==> src/rtl/bus_xfer_scheduler.sv <==
// rtl/bus_xfer_scheduler.sv - round-robin shared-bus move/swap scheduler; optional BUS_XFER_COUNT_EN adds xfer_cnt
module bus_xfer_scheduler #(
  parameter int NUM_REGS = 4,
  parameter int IDX_W    = 2
) (
  input  logic                clk,
  input  logic                rst,
  input  logic [1:0]          req,
  input  logic                op0,
  input  logic [IDX_W-1:0]    src0,
  input  logic [IDX_W-1:0]    dst0,
  input  logic                op1,
  input  logic [IDX_W-1:0]    src1,
  input  logic [IDX_W-1:0]    dst1,
  output logic [1:0]          gnt,
  output logic [1:0]          done,
  output logic [1:0]          err,
  output logic [NUM_REGS-1:0] h,
  output logic [NUM_REGS-1:0] c,
  output logic                busy
`ifdef BUS_XFER_COUNT_EN
  ,
  output logic [7:0]          xfer_cnt
`endif
);

  typedef enum logic [2:0] {IDLE, T1, T2, T3, DONE, ERR} state_t;

  localparam logic [IDX_W-1:0] TMP = IDX_W'(NUM_REGS - 1);

  state_t           state, state_nx;
  logic             win_q, last_q, op_q;
  logic [IDX_W-1:0] src_q, dst_q;

  logic             pick, pick_op, legal;
  logic [IDX_W-1:0] pick_src, pick_dst;

  function automatic logic [NUM_REGS-1:0] oh(input logic [IDX_W-1:0] i);
    oh = NUM_REGS'(1) << i;
  endfunction

  // On a tie the requester not served last wins.
  always_comb begin
    pick     = (req == 2'b11) ? ~last_q : req[1];
    pick_op  = pick ? op1  : op0;
    pick_src = pick ? src1 : src0;
    pick_dst = pick ? dst1 : dst0;
    legal    = (pick_src != pick_dst) && (pick_src != TMP) && (pick_dst != TMP) &&
               (int'(pick_src) < NUM_REGS) && (int'(pick_dst) < NUM_REGS);
  end

  always_ff @(posedge clk or negedge rst) begin
    if (!rst) begin
      state  <= IDLE;
      win_q  <= 1'b0;
      last_q <= 1'b1;
      op_q   <= 1'b0;
      src_q  <= '0;
      dst_q  <= '0;
    end else begin
      state <= state_nx;
      if (state == IDLE && req != 2'b00) begin
        win_q  <= pick;
        last_q <= pick;
        op_q   <= pick_op;
        src_q  <= pick_src;
        dst_q  <= pick_dst;
      end
    end
  end

  always_comb begin
    state_nx = state;
    h        = '0;
    c        = '0;
    gnt      = 2'b00;
    done     = 2'b00;
    err      = 2'b00;
    case (state)
      IDLE: if (req != 2'b00) state_nx = legal ? T1 : ERR;
      T1: begin
        h           = oh(src_q);
        c           = op_q ? oh(TMP) : oh(dst_q);
        gnt[win_q]  = 1'b1;
        state_nx    = op_q ? T2 : DONE;
      end
      T2: begin
        h          = oh(dst_q);
        c          = oh(src_q);
        gnt[win_q] = 1'b1;
        state_nx   = T3;
      end
      T3: begin
        h          = oh(TMP);
        c          = oh(dst_q);
        gnt[win_q] = 1'b1;
        state_nx   = DONE;
      end
      DONE: begin
        gnt[win_q]  = 1'b1;
        done[win_q] = 1'b1;
        state_nx    = IDLE;
      end
      ERR: begin
        err[win_q] = 1'b1;
        state_nx   = IDLE;
      end
      default: state_nx = IDLE;
    endcase
  end

  assign busy = (state != IDLE);

`ifdef BUS_XFER_COUNT_EN
  always_ff @(posedge clk or negedge rst) begin
    if (!rst) begin
      xfer_cnt <= 8'd0;
    end else if (state == DONE && xfer_cnt != 8'hff) begin
      xfer_cnt <= xfer_cnt + 8'd1;
    end
  end
`endif

endmodule

==> config.mk <==
export PLATFORM = ihp-sg13g2
export DESIGN_NAME = bus_xfer_scheduler
export DESIGN_NICKNAME = d
export VERILOG_FILES = /design/src/rtl/bus_xfer_scheduler.sv
export SDC_FILE = /design/constraint.sdc
export NUM_CORES = 1
export LEC_CHECK = 0
export ABC_AREA = 1
export ABC_CLOCK_PERIOD_IN_PS = 820
export BUFFER_PORTS_ARGS = -buffer_cell sg13g2_buf_4
export CAP_MARGIN = 0
export CELL_PAD_IN_SITES_DETAIL_PLACEMENT = 1
export CELL_PAD_IN_SITES_GLOBAL_PLACEMENT = 2
export CORE_MARGIN = 22
export CORE_UTILIZATION = 26
export CTS_BUF_LIST = sg13g2_buf_16
export DETAILED_ROUTE_END_ITERATION = 10
export PLACE_DENSITY = 0.82
export SLEW_MARGIN = 25
export SYNTH_ARGS = -nofsm -noshare
export SYNTH_HDL_FRONTEND = slang
export SYNTH_SLANG_ARGS = --single-unit
==> constraint.sdc <==
create_clock -name clk -period 0.82 [get_ports clk]
set_input_delay 0.164 -clock clk [delete_from_list [all_inputs] [get_ports clk]]
set_output_delay 0.164 -clock clk [all_outputs]
set_load 0.02 [all_outputs]
==> results of run 1 <==
## registers in the layout, indices dropped and copies added, names as in the netlist
register and count:
src_q 2, dst_q 2, op_q 1, last_q 1
state 3, win_q 1
## where the power goes
group          internal, mW  switching [mW]
Clock                 0.535           0.153
Combinational          1.01            1.06
Sequential            0.990           0.171
## cell families after synthesis
| logic type | after synthesis |
|---|---|
| and+or+nand+nor | 69 |
| DFF | 10 |
| buffers and inverters | 23 |
| AOI/OAI and AO/OA | 23 |
## final timing paths
| check | start | endpoint | slack (ps) | cells past startpoint |
|---|---|---|---|---|
| worst max-delay path | state[0] | gnt[0] | -230 | 9 |
| worst min-delay path | rst | last_q | 220 | 1 |
| worst max register to register | state[0] | state[2] | -180 | 10 |
| worst min register to register | op_q | op_q | 310 | 2 |
| max in group asynchronous | rst | src_q[1] | 410 | 2 |
| min in group clk | op1 | op_q | 280 | 3 |
## per-stage QoR
step | setup slack, ps | instance area [um^2] | std cells
floorplan | -48.8 | 1460 | 125
CTS | -206 | 2470 | 198
finish | -227 | 2500 | 200
detailed placement | -96.3 | 2110 | 182
global placement | -78.1 | 2110 | 182
global route | -298 | 2500 | 200
## repair_timing
action,in CTS,in global routing
setup endpoints to repair,22,25
setup buffers,13,3
resized for setup,24,4
hold buffers,0,0
pin swaps,12,6
## layer usage
| metal | up-vias | routed length, um | GRT usage [%] |
|---|---|---|---|
| Metal1 | 561 | - | - |
| Metal2 | 447 | 2280 | 11.4 |
| Metal3 | 12 | 1700 | 6.26 |
| Metal4 | 0 | 111 | 0.137 |
| Metal5 | - | 0 | 0 |
## layout by cell type, fill, tap and decap left out, types with 5 or more instances in the layout
master    count
nand2_2       7
buf_4        28
buf_8         6
nand2_1      23
inv_1        14
a21oi_1       5
o21ai_1      14
dfrbpq_1      6
nor2_1        7
buf_1        34
inv_2         5
nor2_2       11
nand3_1      12
## final cells by class
| type | count | area [um^2] | share of cell area (%) |
|---|---|---|---|
| clock buffers | 3 | 136 | 5.43 |
| multi-input cells | 92 | 884 | 35.3 |
| inverters | 22 | 151 | 6.01 |
| flip-flops and latches | 10 | 497 | 19.9 |
| clock inverters | 1 | 5.44 | 0.217 |
| repair buffers | 72 | 831 | 33.2 |
==> summary.txt, run 1 <==
RSZ-0062 raised after global routing = yes
Cell count after synthesis = 125
Max-slew violation count = 0
CTS clk-pin slew, worst paths = 20 ps
Syn Nets = 139
Routed len/inst = 20.5 um
Period utilization = 128%
Layout net count = 215
DR vias = 1020
Rel. slew slack = 91.1%
Yosys top cell area share = 34.0%
Slowest CP cell = dfrbpq_2
Worst Hold Class = in -> async
Core area = 5310 um^2
Startpoint Class = flip-flop
Mux cell area share after synthesis = 0%
Die Width = 118 um
CTS Buf Count = 3
Final Hold Vio Count = 0
DRT iter0 DRCs = 55
Compound-Gate Fraction of Synth Area = 15.6%
H-tree depth = 1
Final ANT Viol Nets = 0
Simple-gate share of the synthesized area = 39.4%
Top post-synthesis cells by area = dfrbpq_1 34%, nand2_1 14%, o21ai_1 8.8%
Maximum VDD drop = 3740 uV
# fillers = 408
Vias/cell = 5.10
P_leak = 173 nW
Antenna diode count = 0
First-pass GRT wire length = 6790 um
Syn_area_per_cell = 11.5 um^2
Vias in the first global route = 1132
Minimum clock period = 1050 ps
Worst hold margin = 222 ps
YS warnings = 1
Detailed Place HPWL = 3210 um
Drt pass-1 iters = 4
Fraction of layout cells with a size suffix above 1 = 39.5%
Total GRT Usage = 4.29%
# port buffers = 28
Failing checks = negative setup slack
Chip Height = 118 um
Clock Latency Late Sink = 120 ps
Max FO, Critical Path = 4
Setup_tns = -3850 ps
Crit-path max cell delay = 190 ps
Main synth FF type = dfrbpq_1
Post-synthesis xor/xnor area fraction = 0%
Count leader, synth = nand2_1
Buffers & Inverters on Critical Path = 5
Max-fanout violation count = 0
Pwr per Cell Area = 1570 nW/um^2
Power, Total = 3.92 mW
Worst slew pin tran = 224 ps
Largest family of logic cells by synthesized area = simple AND/OR/NAND/NOR gates
P&R area growth vs syn = 73.8%
Largest net degree at the start of global routing = 9
CP arrival = 880 ps
Commonest cells in the netlist = 28 x nand2_1, 18 x inv_1, 14 x nor2_1, 14 x o21ai_1, 12 x nand3_1
CTS max path bufs = 2
Final WS setup = -227 ps
Initial Util = 27.1%
I/O pin count = 29
CP delay by family, top = buffers and inverters
Setup violators final = 24
Crit-path cells = nor2_2, inv_2, buf_1, nor2_2, inv_4, buf_8, nand2_2, nor2_2, buf_8
Area leader, netlist = dfrbpq_1
Max_cap viols = 0
Status = finished with violations
N_taps = 0
Seq/Total Area, Yosys = 34.0%
Clock Root Buffer = buf_16
FP Rows = 19
Yosys cell types = 18
Final core utilization = 47.2%
Layout Skew = 0.636 ps
CTS tree = done
Final Wtd Congestion = 0.565
DIE AREA = 14000 um^2
Seq cells post-synth = 10
Total gr overflow = 0
Most frequent cell on the critical path = nor2_2
Setup CP Type = reg -> out
Drt drc = 0
Total routed wirelength = 4090 um
Fmax = 955 MHz
Setup crit end kind = output pin
Initial antenna violation count = 0
Sink Count = 10
Cell Area, Synth = 1440 um^2
Worst path required time = 660 ps
Note: power is estimated with default switching activity, not from simulation.
==> run 2: changes to the inputs <==
--- a/config.mk
+++ b/config.mk
@@ -16,6 +16,7 @@
 export CTS_BUF_LIST = sg13g2_buf_16
 export DETAILED_ROUTE_END_ITERATION = 10
 export PLACE_DENSITY = 0.82
+export SETUP_SLACK_MARGIN = 0.15
 export SLEW_MARGIN = 25
 export SYNTH_ARGS = -nofsm -noshare
 export SYNTH_HDL_FRONTEND = slang
==> run 2 against run 1 <==
  * The flow still finishes with violations (negative setup slack)
  * Critical path depth down 3
  * Flip-flop and latch count stayed put
  * Combinational power grew 17%
  * Non-clock buffer count is 1 lower
  * Largest power group unchanged
==> summary.txt, run 2 (synthesized netlist as in run 1, its figures left out) <==
Failing checks = negative setup slack
Total GRT Usage = 4.32% (+0.030 points)
Power, Total = 4.29 mW (+9.2%)
Chip Height = 118 um (unchanged)
# hold bufs at CTS = 0 (unchanged)
N_taps = 0 (unchanged)
Clock Latency Late Sink = 120 ps (about the same)
DR vias = 1013 (-0.69%)
Vias in the first global route = 1102 (-2.7%)
Final Wtd Congestion = 0.561 (-0.60%)
DIE AREA = 14000 um^2 (unchanged)
Setup crit end kind = output pin
CTS max path bufs = 2 (unchanged)
Flip-flop and latch area = 497 um^2 (unchanged)
Largest net degree at the start of global routing = 9 (unchanged)
Sink Count = 10 (unchanged)
# fillers = 409 (+0.25%)
Drt pass-1 iters = 4 (unchanged)
Startpoint Class = flip-flop
Antenna diode count = 0 (unchanged)
Total gr overflow = 0 (unchanged)
Worst slack at placement = -85.9 ps (+10.4 ps)
Maximum VDD drop = 7590 uV (+100%)
# port buffers = 28 (unchanged)
CP arrival = 850 ps (-30 ps)
CTS tree = done
Layout Skew = 0.278 ps (-0.358 ps)
RSZ-0062 raised after global routing = yes
Total routed wirelength = 4320 um (+5.6%)
Fraction of layout cells with a size suffix above 1 = 43.7% (+4.2 points)
Worst path required time = 660 ps (about the same)
Die Width = 118 um (unchanged)
Initial antenna violation count = 0 (unchanged)
I/O pin count = 29 (unchanged)
CTS clk-pin slew, worst paths = 20 ps (about the same)
Final core utilization = 48.9% (+1.7 points)
Worst Hold Class = in -> async
Minimum clock period = 1010 ps (-37.1 ps)
P_leak = 169 nW (-2.7%)
Final ANT Viol Nets = 0 (unchanged)
Status = finished with violations
Final Hold Vio Count = 0 (unchanged)
P&R area growth vs syn = 80.2%
Max-slew violation count = 0 (unchanged)
First-pass GRT wire length = 6710 um (-1.2%)
H-tree depth = 1 (unchanged)
FP Rows = 19 (unchanged)
Layout net count = 214 (-0.47%)
Area of the multi-input gates = 905 um^2 (+2.5%)
Fmax = 991 MHz (+3.7%)
DRT iter0 DRCs = 57 (+3.6%)
Pwr per Cell Area = 1650 nW/um^2 (+5.3%)
Detailed Place HPWL = 3340 um (+4.1%)
Setup violators final = 24 (unchanged)
Setup CP Type = reg -> out
Routed len/inst = 21.7 um (+6.1%)
Drt drc = 0 (unchanged)
Final WS setup = -190 ps (+37.1 ps)
Largest regs = state: 3 flops, dst_q: 2 flops, src_q: 2 flops
Clock Root Buffer = buf_16
Initial Util = 27.1% (unchanged)
Vias/cell = 5.09 (-0.19%)
Worst slew pin tran = 207 ps (-17.2 ps)
Core area = 5310 um^2 (unchanged)
Rel. slew slack = 91.8% (+0.69 points)
Max reg flops = 3 (unchanged)
Most common cell after layout, fill and taps aside = buf_1
Largest Register = state
Period utilization = 123% (-4.5 points)
Max-fanout violation count = 0 (unchanged)
Max_cap viols = 0 (unchanged)
CTS Buf Count = 3 (unchanged)
Most frequent cells in the layout = 29 x buf_1, 27 x buf_4, 25 x nand2_1, 14 x inv_1, 14 x o21ai_1
Max FO, Critical Path = 5 (+1)
-- run 2: changes by cell type in the layout (fill, tap and decap cells not counted), sizes merged --
| cell | delta |
|---|---|
| buf | -1 |
-- run 2: worst max-delay path, cell delays in order, from the launching register on --
cell	delay, ps
dfrbpq_2	190
nor2_2	70
inv_2	50
nor2_2	110
nand3_1	100
o21ai_1	70
buf_4	140
-- run 2: report_power, final --
group,internal [mW],switching [mW]
clock,0.535,0.156
combinational,1.26,1.17
sequential,0.990,0.168
-- run 2: path summary, 6_finish.rpt --
kind | startpoint | endpoint | slack (ps) | cells past startpoint
setup / recovery | state[2] | c[1] | -190 | 6
hold / removal | rst | last_q | 220 | 1
setup reg to reg | state[2] | state[2] | -190 | 10
hold reg to reg | op_q | op_q | 300 | 2
max in group asynchronous | rst | src_q[0] | 410 | 2
min in group clk | op1 | op_q | 280 | 3
-- run 2: layout make-up --
class,count,share of cell area (%)
clock buffer,3,5.24
clock inverter,1,0.210
timing repair buffer,71,34.6
multi-input combinational,92,34.9
inverter,22,5.94
sequential,10,19.1
-- run 2: layer usage --
| metal | track usage (%) | wire length [um] | share of wire [%] | vias to the layer above |
|---|---|---|---|---|
| Metal5 | 0 | 0 | 0 | - |
| Metal4 | 0.103 | 94 | 2.2 | 0 |
| Metal3 | 6.41 | 1770 | 41 | 20 |
| Metal2 | 11.4 | 2450 | 57 | 437 |
| Metal1 | - | - | - | 556 |
-- run 2: per-stage QoR --
step	cell area (um^2)	TNS (ps)	instances	hold slack [ps]
global route	2600	-5060	199	217
global placement	2120	-734	181	284
floorplan	1470	-205	125	261
detailed placement	2120	-1060	181	302
finish	2600	-3590	199	223
CTS	2490	-3180	196	217
-- run 2: repair_timing --
item,CTS,global route
setup buffers,11,3
endpoints found under the setup margin,25,25
hold endpoints to repair,0,0
resized for setup,22,11
pin swaps,7,7
==> run 3: changes to the inputs <==
--- a/config.mk
+++ b/config.mk
@@ -7,7 +7,7 @@
 export LEC_CHECK = 0
 export ABC_AREA = 1
 export ABC_CLOCK_PERIOD_IN_PS = 820
-export BUFFER_PORTS_ARGS = -buffer_cell sg13g2_buf_4
+export BUFFER_PORTS_ARGS = -buffer_cell sg13g2_buf_2
 export CAP_MARGIN = 0
 export CELL_PAD_IN_SITES_DETAIL_PLACEMENT = 1
 export CELL_PAD_IN_SITES_GLOBAL_PLACEMENT = 2
==> run 3 against run 2 <==
  * The run still ends with negative setup slack unresolved
  * Sequential power is essentially flat
  * Largest power group unchanged
  * Wire length grew 1.6%
  * Clock power barely moved
  * Utilization fell by 1.7 points
  * Maximum frequency is 1.5% lower
  * Critical path depth decreased by 1
  * Sequential share of layout area grew 0.68 points
  * Die area stayed put
  * Critical path type unchanged
==> summary.txt, run 3 (synthesized netlist as in run 1, its figures left out) <==
P&R area growth vs syn = 74.1%
Layout Skew = 0.827 ps (+0.548 ps)
P_leak = 173 nW (+2.9%)
Final Hold Vio Count = 0 (unchanged)
H-tree depth = 1 (unchanged)
Max reg flops = 3 (unchanged)
DRT iter0 DRCs = 45 (-21%)
Routed len/inst = 22.1 um (+1.6%)
Initial Util = 27.1% (unchanged)
Setup crit end kind = output pin
Antenna diode count = 0 (unchanged)
Largest Register = state
Worst slew pin tran = 224 ps (+17.5 ps)
Pwr per Cell Area = 1640 nW/um^2 (-0.40%)
Placed cell count = 183 (+1.1%)
R2r worst-path depth = 8 (-2)
Setup CP Type = reg -> out
Most frequent cell on the critical path = o21ai_1
Max_cap viols = 0 (unchanged)
Max-fanout violation count = 0 (unchanged)
Rel. slew slack = 91.1% (-0.70 points)
Fmax = 976 MHz (-1.5%)
Total routed wirelength = 4390 um (+1.6%)
Max-slew violation count = 0 (unchanged)
Layout net count = 214 (unchanged)
CTS max path bufs = 2 (unchanged)
Largest net degree at the start of global routing = 9 (unchanged)
CTS Buf Count = 3 (unchanged)
Most common cell after layout, fill and taps aside = buf_2
CTS tree = done
Most frequent cells in the layout = 31 x buf_2, 28 x buf_1, 20 x nand2_2, 14 x inv_1, 14 x o21ai_1
Period utilization = 125% (+1.8 points)
Setup violators final = 24 (unchanged)
DIE AREA = 14000 um^2 (unchanged)
Worst Hold Class = in -> async
Chip Height = 118 um (unchanged)
# hold bufs at CTS = 0 (unchanged)
Post-route insts no fill = 199 (unchanged)
Drt pass-1 iters = 4 (unchanged)
CP startpoint = state[2]
Fraction of layout cells with a size suffix above 1 = 51.8% (+8.0 points)
I/O pin count = 29 (unchanged)
CP delay by family, top = compound AO/OA/AOI/OAI gates
Crit-path cells = buf_8, nor2_2, o21ai_1, o21ai_1, buf_2
Maximum VDD drop = 6780 uV (-11%)
CP arrival = 860 ps (about the same)
RSZ-0062 raised after global routing = yes
Minimum clock period = 1020 ps (+15.1 ps)
FP Rows = 19 (unchanged)
Vias/cell = 5.10 (+0.20%)
Crit-path max cell delay = 190 ps (about the same)
Launch point of the worst reg-to-reg path = state[2]
Total GRT Usage = 4.29% (-0.030 points)
Worst path required time = 660 ps (about the same)
Failing checks = negative setup slack
WP depth = 5 (-1)
Slowest CP cell = dfrbpq_2
Core area = 5310 um^2 (unchanged)
Final WS setup = -205 ps (-15.1 ps)
Power, Total = 4.12 mW (-3.8%)
Die Width = 118 um (unchanged)
First-pass GRT wire length = 6810 um (+1.5%)
Buffers & Inverters on Critical Path = 2 (unchanged)
DR vias = 1015 (+0.20%)
# port buffers = 28 (unchanged)
CTS clk-pin slew, worst paths = 20 ps (about the same)
Status = finished with violations
Clock Latency Late Sink = 120 ps (about the same)
N_taps = 0 (unchanged)
Sink Count = 10 (unchanged)
Drt drc = 0 (unchanged)
Largest regs = state: 3 flops, dst_q: 2 flops, src_q: 2 flops
Total gr overflow = 0 (unchanged)
Vias in the first global route = 1112 (+0.91%)
Final ANT Viol Nets = 0 (unchanged)
Initial antenna violation count = 0 (unchanged)
Detailed Place HPWL = 3220 um (-3.6%)
Final Wtd Congestion = 0.569 (+1.3%)
Max FO, Critical Path = 4 (-1)
Clock Root Buffer = buf_16
Startpoint Class = flip-flop
## run 3: cell type report
type,instances,area (um^2)
clock buffer,3,136
clock inverter,1,5.44
fill,402,2800
inverter,22,151
multi-input combinational,92,960
sequential,10,497
timing repair buffer,71,758
## run 3: through the flow
| step | hold WS, ps | utilization [%] | setup slack (ps) | cell area (um^2) | TNS (ps) |
|---|---|---|---|---|---|
| global route | 223 | 47.2 | -260 | 2510 | -4840 |
| detailed placement | 286 | 36.8 | -102 | 1950 | -1280 |
| CTS | 218 | 42.3 | -196 | 2250 | -2740 |
| finish | 225 | 47.2 | -205 | 2510 | -3310 |
| floorplan | 261 | - | -48.8 | 1470 | -205 |
| global placement | 284 | 36.8 | -71.8 | 1950 | -780 |
## run 3: layer usage
| metal | GRT usage, % | wire length (um) |
|---|---|---|
| Metal2 | 11.6 | 2620 |
| Metal4 | 0.172 | 75 |
| Metal3 | 6.08 | 1700 |
| Metal5 | 0 | 0 |
## run 3: worst paths after layout
| check | slack [ps] | endpoint |
|---|---|---|
| min | 220 | op_q |
| max in group asynchronous | 410 | win_q |
| max reg2reg | -100 | dst_q[1] |
| max | -200 | c[0] |
| min reg2reg | 300 | op_q |
| min in group clk | 280 | op_q |
## run 3: repair_timing
item                                    in CTS  in global routing
pin swaps                                    6                 12
endpoints found under the setup margin      25                 25
setup buffers                                5                  7
resized for setup                           18                 37
## run 3: power by group
part           internal, mW  switching, mW  total [mW]
clock network         0.535          0.153       0.688
logic                  1.12           1.16        2.28
registers             0.990          0.162        1.15
total                  2.65           1.48        4.12
